## config.mk

```make
export PLATFORM = ihp-sg13g2
export DESIGN_NAME = uart_loopback_tx
export DESIGN_NICKNAME = d
export VERILOG_FILES = /design/src/rtl/uart_pkg.sv /design/src/rtl/uart_rx_core.sv /design/src/rtl/uart_loopback_tx.sv
export SDC_FILE = /design/constraint.sdc
export NUM_CORES = 1
export LEC_CHECK = 0
export ABC_AREA = 1
export BUFFER_PORTS_ARGS = -buffer_cell sg13g2_buf_2
export CORE_UTILIZATION = 48
export DETAILED_ROUTE_END_ITERATION = 8
export PLACE_DENSITY = 0.68
export REMOVE_ABC_BUFFERS = 1
export SLEW_MARGIN = 20
export SYNTH_ARGS = -nofsm -noshare
export SYNTH_HDL_FRONTEND = slang
export SYNTH_SLANG_ARGS = --single-unit
export TNS_END_PERCENT = 50
```

## constraint.sdc

```tcl
create_clock -name clock -period 3.87 [get_ports clock]
set_input_delay 0.387 -clock clock [delete_from_list [all_inputs] [get_ports clock]]
set_output_delay 0.387 -clock clock [all_outputs]
set_load 0.005 [all_outputs]
```

## src/rtl/uart_pkg.sv

```systemverilog
// uart_pkg: shared definitions for the loopback UART.
//   - tx_state_t : transmitter FSM states (IDLE/START/DATA/STOP)
//   - rx_state_t : loopback receiver FSM states
//   - DEF_CLK_FREQ / DEF_BAUD : default clock and line rate
//   - FRAME_BITS : bits per 8N1 frame (start + 8 data + stop)
package uart_pkg;

  localparam int DEF_CLK_FREQ = 100_000_000;
  localparam int DEF_BAUD     = 9600;
  localparam int FRAME_BITS   = 10;

  typedef enum logic [1:0] {
    IDLE  = 2'd0,
    START = 2'd1,
    DATA  = 2'd2,
    STOP  = 2'd3
  } tx_state_t;

  typedef enum logic [1:0] {
    RX_IDLE  = 2'd0,
    RX_START = 2'd1,
    RX_DATA  = 2'd2,
    RX_STOP  = 2'd3
  } rx_state_t;

endpackage

```

## src/rtl/uart_rx_core.sv

```systemverilog
// uart_rx_core: 8N1 receiver fed by the looped-back transmit line.
// Ports:
//   clock     in   rising-edge clock
//   reset     in   synchronous, active-low reset
//   rx_in     in   serial line (idle high)
//   rx_data   out  last received byte (bits land as they are sampled)
//   rx_valid  out  one-cycle pulse when a frame ends with a good stop bit
//   frame_err out  sticky flag, set when a stop bit samples low
module uart_rx_core
  import uart_pkg::*;
#(
  parameter int CLK_FREQ     = DEF_CLK_FREQ,
  parameter int BAUD         = DEF_BAUD,
  parameter int CLKS_PER_BIT = CLK_FREQ / BAUD
) (
  input  logic       clock,
  input  logic       reset,
  input  logic       rx_in,
  output logic [7:0] rx_data,
  output logic       rx_valid,
  output logic       frame_err
);

  localparam int CNT_W = (CLKS_PER_BIT > 1) ? $clog2(CLKS_PER_BIT) : 1;
  localparam int HALF  = (CLKS_PER_BIT / 2 > 0) ? CLKS_PER_BIT / 2 - 1 : 0;
  localparam logic [CNT_W-1:0] CNT_LAST = CNT_W'(CLKS_PER_BIT - 1);
  localparam logic [CNT_W-1:0] CNT_HALF = CNT_W'(HALF);

  rx_state_t        state, state_next;
  logic [CNT_W-1:0] cnt, cnt_next;
  logic [2:0]       bit_idx, bit_idx_next;
  logic [7:0]       rx_data_next;
  logic             rx_valid_next, frame_err_next;
  logic             rx_prev;

  always_ff @(posedge clock) begin
    if (!reset) begin
      state     <= RX_IDLE;
      cnt       <= '0;
      bit_idx   <= '0;
      rx_data   <= '0;
      rx_valid  <= 1'b0;
      frame_err <= 1'b0;
      rx_prev   <= 1'b1;
    end else begin
      state     <= state_next;
      cnt       <= cnt_next;
      bit_idx   <= bit_idx_next;
      rx_data   <= rx_data_next;
      rx_valid  <= rx_valid_next;
      frame_err <= frame_err_next;
      rx_prev   <= rx_in;
    end
  end

  always_comb begin
    state_next     = state;
    cnt_next       = cnt + 1'b1;
    bit_idx_next   = bit_idx;
    rx_data_next   = rx_data;
    rx_valid_next  = 1'b0;
    frame_err_next = frame_err;
    case (state)
      RX_IDLE: begin
        cnt_next = '0;
        if (rx_prev && !rx_in) state_next = RX_START;
      end
      RX_START: begin
        // Counting starts on the first low cycle, so CNT_HALF lands at mid-bit.
        // A line that is high again by then was a glitch, not a start bit.
        if (cnt == CNT_HALF) begin
          cnt_next     = '0;
          bit_idx_next = '0;
          state_next   = rx_in ? RX_IDLE : RX_DATA;
        end
      end
      RX_DATA: begin
        // From mid-start onward, every full bit period is another mid-bit point.
        if (cnt == CNT_LAST) begin
          cnt_next              = '0;
          rx_data_next[bit_idx] = rx_in;
          if (bit_idx == 3'd7) state_next = RX_STOP;
          else                 bit_idx_next = bit_idx + 1'b1;
        end
      end
      RX_STOP: begin
        if (cnt == CNT_LAST) begin
          cnt_next = '0;
          if (rx_in) rx_valid_next  = 1'b1;
          else       frame_err_next = 1'b1;
          state_next = RX_IDLE;
        end
      end
      default: state_next = RX_IDLE;
    endcase
  end

endmodule

```

## src/rtl/uart_loopback_tx.sv

```systemverilog
// uart_loopback_tx: 8N1 UART transmitter whose line is exported and looped
// back into an internal receiver for hierarchical checking.
// Ports:
//   clock    in   rising-edge clock
//   reset    in   synchronous, active-low reset
//   start    in   transmit request; a rising edge starts a frame from IDLE
//   data_in  in   byte to send, captured when the frame starts
//   rx_out   out  registered serial line, idle high
// Internal observation points: rx_data, rx_valid, frame_err.
module uart_loopback_tx
  import uart_pkg::*;
#(
  parameter int CLK_FREQ     = DEF_CLK_FREQ,
  parameter int BAUD         = DEF_BAUD,
  parameter int CLKS_PER_BIT = CLK_FREQ / BAUD
) (
  input  logic       clock,
  input  logic       reset,
  input  logic       start,
  input  logic [7:0] data_in,
  output logic       rx_out
);

  localparam int CNT_W = (CLKS_PER_BIT > 1) ? $clog2(CLKS_PER_BIT) : 1;
  localparam logic [CNT_W-1:0] CNT_LAST = CNT_W'(CLKS_PER_BIT - 1);

  tx_state_t        state, state_next;
  logic [CNT_W-1:0] baud_cnt, baud_cnt_next;
  logic [2:0]       bit_idx, bit_idx_next;
  logic [7:0]       shift, shift_next;
  logic             start_d;
  logic             start_rise;
  logic             bit_done;
  logic             line_val;

  logic [7:0]       rx_data;
  logic             rx_valid;
  logic             frame_err;
  logic             rx_status_unused;

  assign start_rise = start & ~start_d;
  assign bit_done   = (baud_cnt == CNT_LAST);

  always_ff @(posedge clock) begin
    if (!reset) begin
      state    <= IDLE;
      baud_cnt <= '0;
      bit_idx  <= '0;
      shift    <= '0;
      start_d  <= 1'b0;
      rx_out   <= 1'b1;
    end else begin
      state    <= state_next;
      baud_cnt <= baud_cnt_next;
      bit_idx  <= bit_idx_next;
      shift    <= shift_next;
      start_d  <= start;
      // The pin is registered from the current state, so the line trails the
      // FSM by one cycle: a start edge taken at edge k drives the line low
      // from edge k+1, and every bit still spans exactly CLKS_PER_BIT cycles.
      rx_out   <= line_val;
    end
  end

  always_comb begin
    state_next    = state;
    baud_cnt_next = baud_cnt + 1'b1;
    bit_idx_next  = bit_idx;
    shift_next    = shift;
    line_val      = 1'b1;
    case (state)
      IDLE: begin
        baud_cnt_next = '0;
        if (start_rise) begin
          state_next = START;
          shift_next = data_in;
        end
      end
      START: begin
        line_val = 1'b0;
        if (bit_done) begin
          state_next    = DATA;
          baud_cnt_next = '0;
          bit_idx_next  = '0;
        end
      end
      DATA: begin
        line_val = shift[bit_idx];
        if (bit_done) begin
          baud_cnt_next = '0;
          if (bit_idx == 3'd7) state_next = STOP;
          else                 bit_idx_next = bit_idx + 1'b1;
        end
      end
      STOP: begin
        line_val = 1'b1;
        if (bit_done) begin
          state_next    = IDLE;
          baud_cnt_next = '0;
        end
      end
      default: state_next = IDLE;
    endcase
  end

  uart_rx_core #(
    .CLK_FREQ    (CLK_FREQ),
    .BAUD        (BAUD),
    .CLKS_PER_BIT(CLKS_PER_BIT)
  ) u_rx (
    .clock    (clock),
    .reset    (reset),
    .rx_in    (rx_out),
    .rx_data  (rx_data),
    .rx_valid (rx_valid),
    .frame_err(frame_err)
  );

  // Receiver results are observed hierarchically only; nothing here consumes them.
  assign rx_status_unused = ^{rx_data, rx_valid, frame_err};

endmodule

```

## ihp-sg13g2_excerpts/config.mk

```make
# Excerpt of ihp-sg13g2/config.mk
# A value set with ?= is a default, which the design's own settings replace.
export DONT_USE_CELLS += \
sg13g2_lgcp_1 \
sg13g2_sighold \
sg13g2_slgcp_1 \
sg13g2_dfrbp_2
export IO_PLACER_V ?= Metal2
export IO_PLACER_H ?= Metal3
export MIN_ROUTING_LAYER    ?= Metal2
export MAX_ROUTING_LAYER    ?= Metal5
```

## ihp-sg13g2_excerpts/tech.lef

```lef
# Excerpt of ihp-sg13g2/lef/sg13g2_tech.lef
LAYER Metal1
  TYPE ROUTING ;
  DIRECTION HORIZONTAL ;
  PITCH 0.42 ;
  WIDTH 0.16 ;
END Metal1
LAYER Metal2
  TYPE ROUTING ;
  DIRECTION VERTICAL ;
  PITCH 0.48 ;
  WIDTH 0.20 ;
END Metal2
LAYER Metal3
  TYPE ROUTING ;
  DIRECTION HORIZONTAL ;
  PITCH 0.42 ;
  WIDTH 0.20 ;
END Metal3
LAYER Metal4
  TYPE ROUTING ;
  DIRECTION VERTICAL ;
  PITCH 0.48 ;
  WIDTH 0.20 ;
END Metal4
LAYER Metal5
  TYPE ROUTING ;
  DIRECTION HORIZONTAL ;
  PITCH 0.42 ;
  WIDTH 0.20 ;
END Metal5
# Excerpt of ihp-sg13g2/lef/sg13g2_stdcell.lef
SITE CoreSite
  CLASS CORE ;
  SIZE 0.48 BY 3.78 ;
END CoreSite
```

## ihp-sg13g2_excerpts/setRC.tcl

```tcl
# Excerpt of ihp-sg13g2/setRC.tcl
# Resistance in kohm and capacitance in pF, per um of wire. Final timing uses extracted values instead.
set_layer_rc -layer Metal2 -resistance 2.53519E-03 -capacitance 1.69121E-04
set_layer_rc -layer Metal3 -resistance 1.54329E-03 -capacitance 1.82832E-04
set_layer_rc -layer Metal4 -resistance 6.31424E-04 -capacitance 1.66454E-04
set_layer_rc -layer Metal5 -resistance 6.84051E-04 -capacitance 8.57431E-05
set_wire_rc -signal -resistance 2.07259E-03 -capacitance 1.73072E-04
set_wire_rc -clock -resistance 2.48603E-03 -capacitance 1.44812E-04
```

## ihp-sg13g2_excerpts/cells.lib

```liberty
/* Parts of the Liberty data used for synthesis and timing (excerpt, values as in the source). It
   holds, for a selection of cell families, the type with the most instances after synthesis of run
   1. It also covers part of the worst setup path after synthesis of run 1. Some of that path's arcs
   have their delay table, with only the index points near the path's slews and loads. Other cells,
   attributes and tables are omitted. */
/* ihp-sg13g2/lib/sg13g2_stdcell_typ_1p20V_25C.lib */
library (sg13g2_stdcell_typ_1p20V_25C) {
  delay_model : table_lookup;
  capacitive_load_unit (1,pf);
  leakage_power_unit : "1pW";
  time_unit : "1ns";
  voltage_unit : "1V";
  nom_temperature : 25;
  nom_voltage : 1.2;
  operating_conditions (sg13g2_stdcell_typ_1p20V_25C) {
    process : 1;
    temperature : 25;
    voltage : 1.2;
  }
  lu_table_template (TIMING_DELAY_7x7ds1) {
    variable_1 : input_net_transition;
    variable_2 : total_output_net_capacitance;
  }
  cell (sg13g2_a21oi_1) {
    area : 9.072;
    cell_leakage_power : 114.477;
    pin (Y) {
      direction : "output";
      function : "!((A1*A2)+B1)";
      max_capacitance : 0.3;
    }
    pin (A1) {
      direction : "input";
      capacitance : 0.00301392;
      rise_capacitance : 0.00298592;
      fall_capacitance : 0.00304192;
    }
    pin (A2) {
      direction : "input";
      capacitance : 0.00304949;
      rise_capacitance : 0.00309582;
      fall_capacitance : 0.00300316;
    }
    pin (B1) {
      direction : "input";
      capacitance : 0.00287829;
      rise_capacitance : 0.0029488;
      fall_capacitance : 0.00280779;
    }
  }
  cell (sg13g2_dfrbpq_1) {
    area : 48.9888;
    cell_leakage_power : 510.516;
    pin (Q) {
      direction : "output";
      function : "IQ";
      max_capacitance : 0.3;
      timing () {
        related_pin : "CLK";
        timing_sense : non_unate;
        timing_type : rising_edge;
        cell_rise (TIMING_DELAY_7x7ds1) {
          index_1 ("0.0186, 0.0966, 0.174");
          index_2 ("0.001, 0.0234, 0.039");
          values ( \
            "0.156312, 0.221556, 0.264872", \
            "0.193883, 0.259702, 0.303134", \
            "0.219552, 0.28525, 0.328671" \
          );
        }
      }
    }
    pin (CLK) {
      direction : "input";
      capacitance : 0.00276968;
      rise_capacitance : 0.00296935;
      fall_capacitance : 0.00253673;
    }
    pin (D) {
      direction : "input";
      capacitance : 0.00141962;
      rise_capacitance : 0.00140953;
      fall_capacitance : 0.00142972;
    }
    pin (RESET_B) {
      direction : "input";
      capacitance : 0.00508666;
      rise_capacitance : 0.00509659;
      fall_capacitance : 0.00507838;
    }
    ff (IQ,IQN) {
      clear : "RESET_B'";
      clocked_on : "CLK";
      next_state : "D";
    }
  }
  cell (sg13g2_inv_1) {
    area : 5.4432;
    cell_leakage_power : 63.0032;
    pin (Y) {
      direction : "output";
      function : "!(A)";
      max_capacitance : 0.3;
    }
    pin (A) {
      direction : "input";
      capacitance : 0.00286745;
      rise_capacitance : 0.0029192;
      fall_capacitance : 0.00281571;
    }
  }
  cell (sg13g2_inv_8) {
    area : 18.144;
    pin (Y) {
      direction : "output";
      function : "!(A)";
      max_capacitance : 2.4;
      timing () {
        related_pin : "A";
        timing_sense : negative_unate;
        timing_type : combinational;
        cell_fall (TIMING_DELAY_7x7ds1) {
          index_1 ("0.0186, 0.0966, 0.174");
          index_2 ("0.001, 0.1872");
          values ( \
            "0.0159371, 0.0723144", \
            "0.0310848, 0.117886", \
            "0.0387197, 0.151832" \
          );
        }
      }
    }
    pin (A) {
      direction : "input";
      capacitance : 0.0224507;
      rise_capacitance : 0.0228521;
      fall_capacitance : 0.0220493;
    }
  }
  cell (sg13g2_nand2_2) {
    area : 10.8864;
    pin (Y) {
      direction : "output";
      function : "!(A*B)";
      max_capacitance : 0.6;
      timing () {
        related_pin : "A";
        timing_sense : negative_unate;
        timing_type : combinational;
        cell_fall (TIMING_DELAY_7x7ds1) {
          index_1 ("0.0186, 0.0966, 0.174");
          index_2 ("0.001, 0.0468, 0.078");
          values ( \
            "0.027759, 0.128487, 0.194985", \
            "0.0486642, 0.169885, 0.237191", \
            "0.0604594, 0.205843, 0.277278" \
          );
        }
      }
    }
    pin (A) {
      direction : "input";
      capacitance : 0.00559162;
      rise_capacitance : 0.00568422;
      fall_capacitance : 0.00549903;
    }
    pin (B) {
      direction : "input";
      capacitance : 0.00571313;
      rise_capacitance : 0.00595231;
      fall_capacitance : 0.00547395;
    }
  }
  cell (sg13g2_nand3_1) {
    area : 9.072;
    pin (Y) {
      direction : "output";
      function : "!(A*B*C)";
      max_capacitance : 0.3;
      timing () {
        related_pin : "A";
        timing_sense : negative_unate;
        timing_type : combinational;
        cell_fall (TIMING_DELAY_7x7ds1) {
          index_1 ("0.0966, 0.174, 0.3294");
          index_2 ("0.001, 0.0234");
          values ( \
            "0.0694206, 0.217081", \
            "0.0856332, 0.252329", \
            "0.108146, 0.311207" \
          );
        }
      }
    }
    pin (A) {
      direction : "input";
      capacitance : 0.00287977;
      rise_capacitance : 0.00291574;
      fall_capacitance : 0.0028438;
    }
    pin (B) {
      direction : "input";
      capacitance : 0.00300949;
      rise_capacitance : 0.00311491;
      fall_capacitance : 0.00290407;
    }
    pin (C) {
      direction : "input";
      capacitance : 0.00297917;
      rise_capacitance : 0.00310025;
      fall_capacitance : 0.00285809;
    }
  }
  cell (sg13g2_nor2_1) {
    area : 7.2576;
    cell_leakage_power : 82.9235;
    pin (Y) {
      direction : "output";
      function : "!(A+B)";
      max_capacitance : 0.3;
    }
    pin (A) {
      direction : "input";
      capacitance : 0.00304068;
      rise_capacitance : 0.00301218;
      fall_capacitance : 0.00306918;
    }
    pin (B) {
      direction : "input";
      capacitance : 0.00291906;
      rise_capacitance : 0.00299277;
      fall_capacitance : 0.00284534;
    }
  }
  cell (sg13g2_nor2b_2) {
    area : 12.7008;
    pin (Y) {
      direction : "output";
      function : "!(A+!B_N)";
      max_capacitance : 0.6;
      timing () {
        related_pin : "B_N";
        timing_sense : positive_unate;
        timing_type : combinational;
        cell_rise (TIMING_DELAY_7x7ds1) {
          index_1 ("0.0186, 0.0966");
          index_2 ("0.001, 0.0468");
          values ( \
            "0.0785573, 0.213982", \
            "0.116584, 0.252127" \
          );
        }
      }
    }
    pin (A) {
      direction : "input";
      capacitance : 0.00567165;
      rise_capacitance : 0.00582798;
      fall_capacitance : 0.00551533;
    }
    pin (B_N) {
      direction : "input";
      capacitance : 0.00268047;
      rise_capacitance : 0.00272502;
      fall_capacitance : 0.00263592;
    }
  }
  cell (sg13g2_nor3_2) {
    area : 16.3296;
    pin (Y) {
      direction : "output";
      function : "!(A+B+C)";
      max_capacitance : 0.6;
      timing () {
        related_pin : "A";
        timing_sense : negative_unate;
        timing_type : combinational;
        cell_rise (TIMING_DELAY_7x7ds1) {
          index_1 ("0.0186, 0.0966, 0.174");
          index_2 ("0.001, 0.0468, 0.078");
          values ( \
            "0.0698204, 0.274513, 0.411829", \
            "0.0948904, 0.301871, 0.439684", \
            "0.109775, 0.323608, 0.461461" \
          );
        }
      }
      timing () {
        related_pin : "C";
        timing_sense : negative_unate;
        timing_type : combinational;
        cell_rise (TIMING_DELAY_7x7ds1) {
          index_1 ("0.0966, 0.174");
          index_2 ("0.001, 0.0468");
          values ( \
            "0.0695274, 0.282839", \
            "0.0837911, 0.313448" \
          );
        }
      }
    }
    pin (A) {
      direction : "input";
      capacitance : 0.00575969;
      rise_capacitance : 0.00569391;
      fall_capacitance : 0.00582547;
    }
    pin (B) {
      direction : "input";
      capacitance : 0.0057518;
      rise_capacitance : 0.00575015;
      fall_capacitance : 0.00575344;
    }
    pin (C) {
      direction : "input";
      capacitance : 0.00557185;
      rise_capacitance : 0.00574315;
      fall_capacitance : 0.00540054;
    }
  }
  cell (sg13g2_o21ai_1) {
    area : 9.072;
    cell_leakage_power : 126.64;
    pin (Y) {
      direction : "output";
      function : "!((A1+A2)*B1)";
      max_capacitance : 0.3;
    }
    pin (A1) {
      direction : "input";
      capacitance : 0.00337155;
      rise_capacitance : 0.00346418;
      fall_capacitance : 0.00327892;
    }
    pin (A2) {
      direction : "input";
      capacitance : 0.0033406;
      rise_capacitance : 0.00352754;
      fall_capacitance : 0.00315366;
    }
    pin (B1) {
      direction : "input";
      capacitance : 0.00320963;
      rise_capacitance : 0.00329962;
      fall_capacitance : 0.00311964;
    }
  }
}
```

=== Word-level counts from Yosys, hierarchy flattened ===
Index checks and enable logic that the tools add are counted.

* Bits in registers: 29
* Output and inout bits: 1

* Add/sub/neg operators: 2
* $lt $le $gt $ge: 1
* Equal/unequal tests: 11
* Multiplexer cells: 15
* Bitwise operators: 2
* Reductions and logical operators: 6

{| class="wikitable"
|+ Operators with widths
! cell !! count
|-
| case mux 14 bit (2 select lines) || 1
|-
| adder 14 x 1 -> 14 bit (second input constant) || 1
|-
| equality test 14 bit (second input constant) || 1
|-
| 2-to-1 mux 14 bit || 1
|-
| inequality test 2 bit (second input constant) || 6
|-
| 2-to-1 mux 2 bit || 5
|-
| 2-to-1 mux 3 bit || 3
|-
| case mux 2 bit (4 select lines) || 1
|-
| case mux 3 bit (2 select lines) || 1
|-
| AND reduction 5 bit || 1
|-
| equality test 2 bit (second input constant) || 2
|-
| < comparator 3 x 4 -> 1 bit (second input constant) || 1
|-
| AND reduction 4 bit || 1
|-
| adder 3 x 1 -> 3 bit (second input constant) || 1
|-
| binary-select mux 1 bit (select 3 bit) || 1
|-
| equality test 3 bit (second input constant) || 1
|-
| OR reduction 3 bit || 1
|-
| equality test 2 x 1 -> 1 bit (second input constant) || 1
|-
| zero test 2 bit || 1
|-
| case mux 1 bit (2 select lines) || 1
|-
| AND reduction 2 bit || 1
|-
| nonzero test 2 bit || 1
|-
| bitwise AND 1 bit || 1
|-
| 2-to-1 mux 1 bit || 1
|-
| NOT 1 bit || 1
|}

=== Logic depth before layout (Yosys ltp) ===
Gate-level depths: netlist of run 1.

* Word-level depth: 4
* Mapped depth: 10
* Depth with buffers taken out: 9

=== Worst setup path before layout of run 1 ===
Ideal clock, no wire load.

* Path type: reg2reg
* Start: register baud_cnt[2]
* End: register baud_cnt[13]
* Library setup time: 0.119 ns
* Data arrival time: 1.142 ns
* Required time: 3.751 ns
* Path slack: 2.609 ns
* Stages on the path, launching flop included: 10
* Buffers on the path: 0
* Clock period less this slack: 1.261 ns
* Cells stage by stage: dfrbpq_1 > inv_8 > nor3_2 > nand3_1 > nor3_2 > nand3_1 > nor3_2 > nand2_2 > nand2_2 > nor2b_2

* Word-level cells in the longest chain between the ends: 3

{| class="wikitable"
|+ Ends and longest elaborated chain
! item !! RTL line !! source
|-
| start: declaration || uart_loopback_tx.sv:28 || <nowiki>logic [CNT_W-1:0] baud_cnt, baud_cnt_next;</nowiki>
|-
| start signal: assignment || uart_loopback_tx.sv:54 || <nowiki>baud_cnt <= baud_cnt_next;</nowiki>
|-
| adder 14 x 1 -> 14 bit / equality test 14 bit (equally long branches) || uart_loopback_tx.sv:67, uart_loopback_tx.sv:42 ||
|-
| 2-to-1 mux 14 bit (*) || uart_loopback_tx.sv:81, uart_loopback_tx.sv:89, uart_loopback_tx.sv:97 ||
|-
| case mux 14 bit (2 select lines) (*) || uart_loopback_tx.sv:71 || <nowiki>case (state)</nowiki>
|}

Every way passes the cells marked *; elsewhere a longest branch is shown, timed or not.
A chain may end at the register's enable or synchronous reset.

=== Worst setup path after layout of run 1 ===
Same ends and word-level chain as after synthesis.

=== Use of the excerpt's cells after synthesis of run 1 ===
{| class="wikitable"
|+ Instances and area
! library cell !! count !! total area (um^2)
|-
| inv_1 || 31 || 168.7
|-
| dfrbpq_1 || 29 || 1420.7
|-
| nor2_1 || 21 || 152.4
|-
| a21oi_1 || 18 || 163.3
|-
| o21ai_1 || 17 || 154.2
|-
| nand3_1 || 6 || 54.4
|-
| nor3_2 || 3 || 49.0
|-
| nand2_2 || 3 || 32.7
|-
| inv_8 || 1 || 18.1
|-
| nor2b_2 || 1 || 12.7
|-
| other types (13) || 40 || 361.0
|-
| total || 170 || 2587.3
|}

=== Cell delays on the worst setup path before layout of run 1 ===
Ideal clock, no wire load.

* Path type: reg2reg
* Launch clock arrival: 0.0000 ns

{| class="wikitable"
|+ Arc by arc
! library cell !! timing arc !! edge in and out !! slew at the input (ns) !! output load (pF) !! cell delay (ns) !! output arrival (ns)
|-
| dfrbpq_1 || CLK->Q || rise->rise || 0.0000 || 0.0259 || 0.2193 || 0.2193
|-
| inv_8 || A->Y || rise->fall || 0.1130 || 0.0089 || 0.0366 || 0.2559
|-
| nor3_2 || A->Y || fall->rise || 0.0246 || 0.0149 || 0.1340 || 0.3899
|-
| nand3_1 || A->Y || rise->fall || 0.1317 || 0.0111 || 0.1470 || 0.5369
|-
| nor3_2 || C->Y || fall->rise || 0.1283 || 0.0118 || 0.1273 || 0.6641
|-
| nand3_1 || A->Y || rise->fall || 0.1236 || 0.0111 || 0.1444 || 0.8085
|-
| nor3_2 || C->Y || fall->rise || 0.1270 || 0.0151 || 0.1430 || 0.9515
|-
| nand2_2 || A->Y || rise->fall || 0.1425 || 0.0077 || 0.0756 || 1.0271
|-
| nand2_2 || A->Y || fall->rise || 0.0561 || 0.0027 || 0.0323 || 1.0594
|-
| nor2b_2 || B_N->Y || rise->rise || 0.0238 || 0.0014 || 0.0823 || 1.1416
|}

* Data arrival time: 1.1416 ns
* Required time: 3.7508 ns
* Path slack: 2.6092 ns

==> results of run 1 <==
-- power by group --
group	internal [mW]	switching, mW
sequential	0.451	0.00957
combinational	0.0282	0.0562
clock	0.0871	0.0710
-- worst max-delay path by stage --
| stage | startpoint | endpoint | cells after the start |
|---|---|---|---|
| 5_1_grt | baud_cnt[0] | baud_cnt[13] | 9 |
| 6_report | baud_cnt[2] | baud_cnt[13] | 9 |
| 3_5_place_dp | baud_cnt[2] | baud_cnt[13] | 9 |
| 2_1_floorplan | baud_cnt[2] | baud_cnt[13] | 9 |
| 4_1_cts | baud_cnt[2] | baud_cnt[13] | 9 |
| 3_3_place_gp | baud_cnt[2] | baud_cnt[13] | 9 |
-- state kept, by name, indices dropped and copies added, names as in the netlist --
register  flops
baud_cnt     14
bit_idx       3
rx_out        1
shift         8
start_d       1
state         2
-- cell usage in the layout (no fill, tap or decap) --
master / Yosys / layout
nor2_1: 21 / 21
dfrbpq_1: 29 / 29
nor2b_2: 1 / 1
nand2_1: 10 / 10
inv_8: 1 / 1
nor3_2: 3 / 3
or2_1: 1 / 1
a21oi_1: 18 / 18
nand2b_1: 4 / 4
and3_1: 1 / 1
nand4_1: 1 / 1
nor3_1: 11 / 11
buf_4: 0 / 9
nor2b_1: 1 / 1
o21ai_1: 17 / 17
nor4_1: 2 / 2
nand3_1: 6 / 6
inv_1: 31 / 34
a221oi_1: 2 / 2
a22oi_1: 1 / 1
tiehi: 1 / 29
buf_2: 0 / 11
buf_1: 4 / 4
nand2_2: 3 / 3
nand3b_1: 1 / 1
-- cells by family after synthesis --
| family | Yosys count | synth area share, % |
|---|---|---|
| buffers and inverters | 36 | 8.35 |
| and+or+nand+nor | 66 | 22.7 |
| other | 1 | 0.281 |
| DFF | 29 | 54.9 |
| AOI/OAI and AO/OA | 38 | 13.8 |
-- Yosys cell counts --
cell type  number
nor3_1         11
inv_1          31
a221oi_1        2
o21ai_1        17
buf_1           4
nand2_2         3
or2_1           1
dfrbpq_1       29
nor2b_1         1
nand2b_1        4
inv_8           1
and3_1          1
a21oi_1        18
nand2_1        10
nor4_1          2
nor2b_2         1
tiehi           1
nor2_1         21
a22oi_1         1
nand4_1         1
nor3_2          3
nand3b_1        1
nand3_1         6
-- layout make-up --
cell class	count	area share (%)
timing repair buffer	15	4.24
clock buffer	9	4.30
sequential	29	46.8
inverter	32	6.15
multi-input combinational	104	31.1
clock inverter	3	0.538
tie	29	6.93
-- per-layer routing --
metal / GRT usage (%) / vias up / share of wire (%)
Metal5: 0 / - / 0
Metal4: 0 / 0 / 1.5
Metal2: 12.6 / 479 / 56
Metal1: - / 649 / -
Metal3: 7.34 / 11 / 43
-- worst max-delay path: stages, from the launching register on --
cell and delay (ps):
dfrbpq_1 240, inv_8 40, nor3_2 160, nand3_1 180
nor3_2 150, nand3_1 180, nor3_2 180, nand2_2 90
nand2_2 30, nor2b_2 90
-- per-stage QoR --
| stage | area (um^2) | setup WS [ps] | hold WS [ps] | utilization [%] |
|---|---|---|---|---|
| 2_1_floorplan | 2760 | 2610 | 258 | - |
| 3_3_place_gp | 2890 | 2520 | 269 | 55.2 |
| 3_5_place_dp | 2890 | 2450 | 277 | 55.2 |
| 4_1_cts | 3040 | 2440 | 288 | 58.0 |
| 5_1_grt | 3040 | 2270 | 304 | 58.0 |
| 6_report | 3040 | 2420 | 283 | 58.0 |
==> key figures, run 1 <==
STA
  • Max Fclk: a little under 0.7 GHz
  • Worst Skew: ~2.7 ps
  • Setup-failing EPs final: 0
  • RSZ-0062 raised after global routing: no
  • Crit share post-route: a little under two fifths
  • Final Hold Violating Endpoints: 0
  • Minimum clock period: between 1000 and 1500 ps
  • Max-slew violation count: 0
  • Max-fanout violation count: 0
  • Worst Max-Slew Pin Slew: between 150 and 200 ps
  • Final TNS setup: 0 ps
  • Headroom to the max-slew limit: ~92%

Clocking
  • Worst skew pair latency: ~210 ps
  • CTS Sinks: 29
  • CTS Buf Count: 9
  • Clock-pin slew on the worst setup and hold paths: approximately 40 ps
  • CTS tree: built
  • Clock root cell: buf_4
  • Post CTS Setup Buffer Count: 0
  • Post-cts resize count: 0
  • Post-CTS Hold Fix Bufs: 0
  • Clk buf depth: 2
  • Number of H-tree levels: 3

Place
  • Placed insts: around 210
  • IO buf count: 11
  • Hpwl dp: between 2 and 3 mm
  • Final GP Congestion: ~0.45

Finish
  • Finished Layout Cells: between 200 and 250
  • Final nets: ~230
  • Fillers: 280
  • Share of cells above drive strength 1: about 13%
  • Area overhead of the layout relative to synthesis: 17.4%
  • Antenna diodes: 0
  • Sequential Area: roughly 1400 um^2
  • Multi-input gate area: between 900 and 1000 um^2

Drt
  • Total number of vias: approximately 1,100
  • Routed wl Metal3: approximately 1.5 mm
  • Wl on Metal2: 2.00 mm
  • DRT antenna net count: 0
  • Via density per instance: 5.15
  • Pre-Repair DR Iteration Count: 4
  • Final WL: between 3 and 4 mm
  • DR WL Metal4: 53 um
  • DRT iter0 DRCs: 33
  • # DRC: 0
  • WL per Instance: between 15 and 20 um

Critical path
  • R2R Path End: baud_cnt[13]
  • CP Capture Type: flop
  • Reg2Reg Depth: 9
  • Crit Path Max Fanout: 5
  • CP startpoint kind: flop
  • CP Class: flop to flop
  • R2R setup slack: around 2400 ps
  • Required time worst endpoint: ~4000 ps
  • Arrival time worst endpoint: approximately 1600 ps
  • Reg2reg start: baud_cnt[2]

Outcome
  • Status: finished clean

Power
  • Total chip power: approximately 0.7 mW
  • IR drop worst, VDD: roughly 2300 uV
  • Power Density: between 200 and 250 nW/um^2
  • Static Leak: roughly 150 nW

Global routing
  • Total Routing Usage GR: under 10%
  • GRT Residual Overflow: 0
  • Vias in the first global route: around 1,200
  • Largest net degree at the start of global routing: 9
  • Antenna violations before repair: 0
  • First-pass GRT wire length: between 6 and 7 mm

Floorplan
  • Tap Cells: 0
  • Die Height: between 100 and 150 um
  • Row Count: 19
  • Core footprint: about 5200 um^2
  • Width of the die: 108 um
  • # IOs: 12
  • Initial core utilization: 49.4%
  • Die ar.: approximately 12,000 um^2

Min path
  • HP Start: baud_cnt[0]
  • Hold endpoint: baud_cnt[0]
  • Worst Hold Depth: 1
  • Worst min path class: flop to flop

Yosys
  • Post-Syn Area: 2590 um^2
  • Library cells used by synthesis: 23
  • Mean post-synth cell area: 15.2 um^2
  • Synth top area share: a little over half
  • Syn Inst Count: 170
  • Count of state elements after synthesis: 29
  • Yosys warning total: 1
  • Largest area contributor in the netlist: dfrbpq_1
  • Sequential fraction of the synthesis area: a little over half
  • Synth top area cells: dfrbpq_1 55%, inv_1 6.5%, a21oi_1 6.3%

Job
  • Max-cap viol count: 0
Note: power is estimated with default switching activity, not from simulation.
==> run 2, diff against run 1 <==
Clock period 3.87 ns to 1.5 ns, I/O delays scaled along.
==> key figures, run 2 (same netlist as run 1, synthesis figures left out) <==
STA
  • Max-slew violation count: 0 (unchanged)
  • Headroom to the max-slew limit: 91.7% (was 92.4%)
  • Minimum clock period: 1410 ps (was 1450 ps)
  • Worst Skew: 5.20 ps (was 2.73 ps)
  • Final hold slack: 103 ps (was 283 ps)
  • Final Hold Violating Endpoints: 0 (unchanged)
  • Max Fclk: 0.707 GHz (was 0.688 GHz)
  • Max-fanout violation count: 0 (unchanged)
  • Setup ws final: 85.7 ps (was 2420 ps)
  • Crit share post-route: 94.3% (was 37.6%)
  • Setup-failing EPs final: 0 (unchanged)
  • Final TNS setup: 0 ps (unchanged)
  • Worst Max-Slew Pin Slew: 207 ps (was 191 ps)

Floorplan
  • Tap Cells: 0 (unchanged)
  • # IOs: 12 (unchanged)
  • Row Count: 19 (unchanged)
  • Die Height: 108 um (unchanged)
  • Die ar.: 11,800 um^2 (unchanged)
  • Width of the die: 108 um (unchanged)
  • Initial core utilization: 49.4% (unchanged)
  • Core footprint: 5240 um^2 (unchanged)

Power
  • Power Density: 571 nW/um^2 (was 232 nW/um^2)
  • Static Leak: 140 nW (was 151 nW)
  • Total chip power: 1.82 mW (was 0.703 mW)
  • IR drop worst, VDD: 4600 uV (was 2270 uV)

Clocking
  • Clock root cell: buf_4 (unchanged)
  • Clk buf depth: 2 (unchanged)
  • CTS Buf Count: 9 (unchanged)
  • Worst skew pair latency: 210 ps (about the same)
  • CTS tree: built (unchanged)
  • Number of H-tree levels: 3 (unchanged)
  • CTS Sinks: 29 (unchanged)
  • Clock-pin slew on the worst setup and hold paths: 40 ps (about the same)

Drt
  • # DRC: 0 (unchanged)
  • Pre-Repair DR Iteration Count: 4 (unchanged)
  • DRT antenna net count: 0 (unchanged)
  • Via density per instance: 5.24 (was 5.15)
  • WL per Instance: 16.8 um (was 16.3 um)
  • Final WL: 4.06 mm (was 3.59 mm)
  • DRT iter0 DRCs: 66 (was 33)
  • Total number of vias: 1,263 (was 1,139)

Finish
  • Area overhead of the layout relative to synthesis: 23.1% (was 17.4%)
  • Multi-input gate area: 943 um^2 (unchanged)
  • Share of cells above drive strength 1: 12.4% (was 12.7%)
  • Fillers: 286 (was 280)
  • Sequential Area: 1420 um^2 (about the same)
  • Final instance area: 3190 um^2 (was 3040 um^2)
  • Max reg flops: 14 (unchanged)
  • Finished Layout Cells: 241 (was 221)
  • Most flops, register: baud_cnt (unchanged)
  • Layout Utilization: 60.8% (was 58.0%)
  • Most common cell after layout, fill and taps aside: inv_1 (unchanged)
  • Most frequent cells in the layout: 34 x inv_1, 29 x tiehi, 28 x dfrbpq_1 (was 34 x inv_1, 29 x dfrbpq_1, 29 x tiehi)
  • Final nets: 251 (was 231)
  • Biggest regs: baud_cnt: 14 flops, shift: 8 flops, bit_idx: 3 flops (unchanged)
  • Antenna diodes: 0 (unchanged)

Place
  • Post-DP Area: 2890 um^2 (about the same)
  • Worst slack, placed: 68.7 ps (was 2450 ps)
  • Hpwl dp: 2.96 mm (was 2.80 mm)
  • IO buf count: 11 (unchanged)
  • Placed insts: 209 (unchanged)
  • Final GP Congestion: 0.450 (was 0.451)

Global routing
  • Largest net degree at the start of global routing: 9 (unchanged)
  • Vias in the first global route: 1,183 (was 1,157)
  • First-pass GRT wire length: 6.40 mm (was 6.34 mm)
  • Antenna violations before repair: 0 (unchanged)
  • Total Routing Usage GR: 4.94% (was 4.81%)
  • GRT Residual Overflow: 0 (unchanged)

Critical path
  • Reg2reg start: baud_cnt[0] (was baud_cnt[2])
  • CP Capture Type: flop (unchanged)
  • R2R setup slack: 90 ps (was 2420 ps)
  • CP endpoint: baud_cnt[8] (was baud_cnt[13])
  • Required time worst endpoint: 1580 ps (was 3970 ps)
  • Arrival time worst endpoint: 1490 ps (was 1550 ps)
  • CP startpoint kind: flop (unchanged)
  • Crit Path Max Fanout: 5 (unchanged)
  • CP Class: flop to flop (unchanged)
  • Worst setup path startpoint: baud_cnt[0] (was baud_cnt[2])
  • R2R Path End: baud_cnt[8] (was baud_cnt[13])
  • Reg2Reg Depth: 12 (was 9)

Job
  • Max-cap viol count: 0 (unchanged)

Min path
  • Worst min path class: primary input to flop (was flop to flop)

Outcome
  • Status: finished clean (unchanged)
## run 2: power breakdown
part | internal [mW] | switching (mW)
Clock | 0.225 | 0.182
Sequential | 1.16 | 0.0251
Combinational | 0.0742 | 0.148
## run 2: cell type report
class                      instances  area share [%]
clock inverter                     3           0.513
multi-input combinational        104            29.6
clock buffer                       9            4.10
sequential                        29            44.6
inverter                          32            5.87
tie                               29            6.61
timing repair buffer              35            8.66
## run 2: worst max-delay path: stages, from the launching register on
cell      delay (ps)
dfrbpq_1         200
nand2_2           70
nor3_2           130
nand3_1          160
nor3_2           160
buf_1            100
buf_1             70
buf_1             60
buf_1             70
buf_1             60
buf_1             70
nor2_1            30
nor3_1            90
## run 2: how the worst min path moves through the flow
stage	startpoint	endpoint	slack, ps	cells past startpoint
5_1_grt	start	start_d	100	3
4_1_cts	start	start_d	100	3
2_1_floorplan	reset	start_d	230	2
3_3_place_gp	baud_cnt[0]	baud_cnt[0]	270	1
3_5_place_dp	baud_cnt[0]	baud_cnt[0]	270	1
6_report	start	start_d	100	3
## run 2: layer usage
layer   GRT usage (%)  wire, um  vias to the layer above  part of all wire, %
Metal3           7.28      1620                       36                   40
Metal5              0         0                        -                    0
Metal2           13.3      2280                      540                   56
Metal1              -         -                      687                    -
Metal4              0       158                        0                  3.9
## run 2: repair_timing
item | CTS | global route
setup buffers | 0 | 20
endpoints found under the setup margin | 0 | 3
resized for setup | 0 | 1
hold buffers | 0 | 0
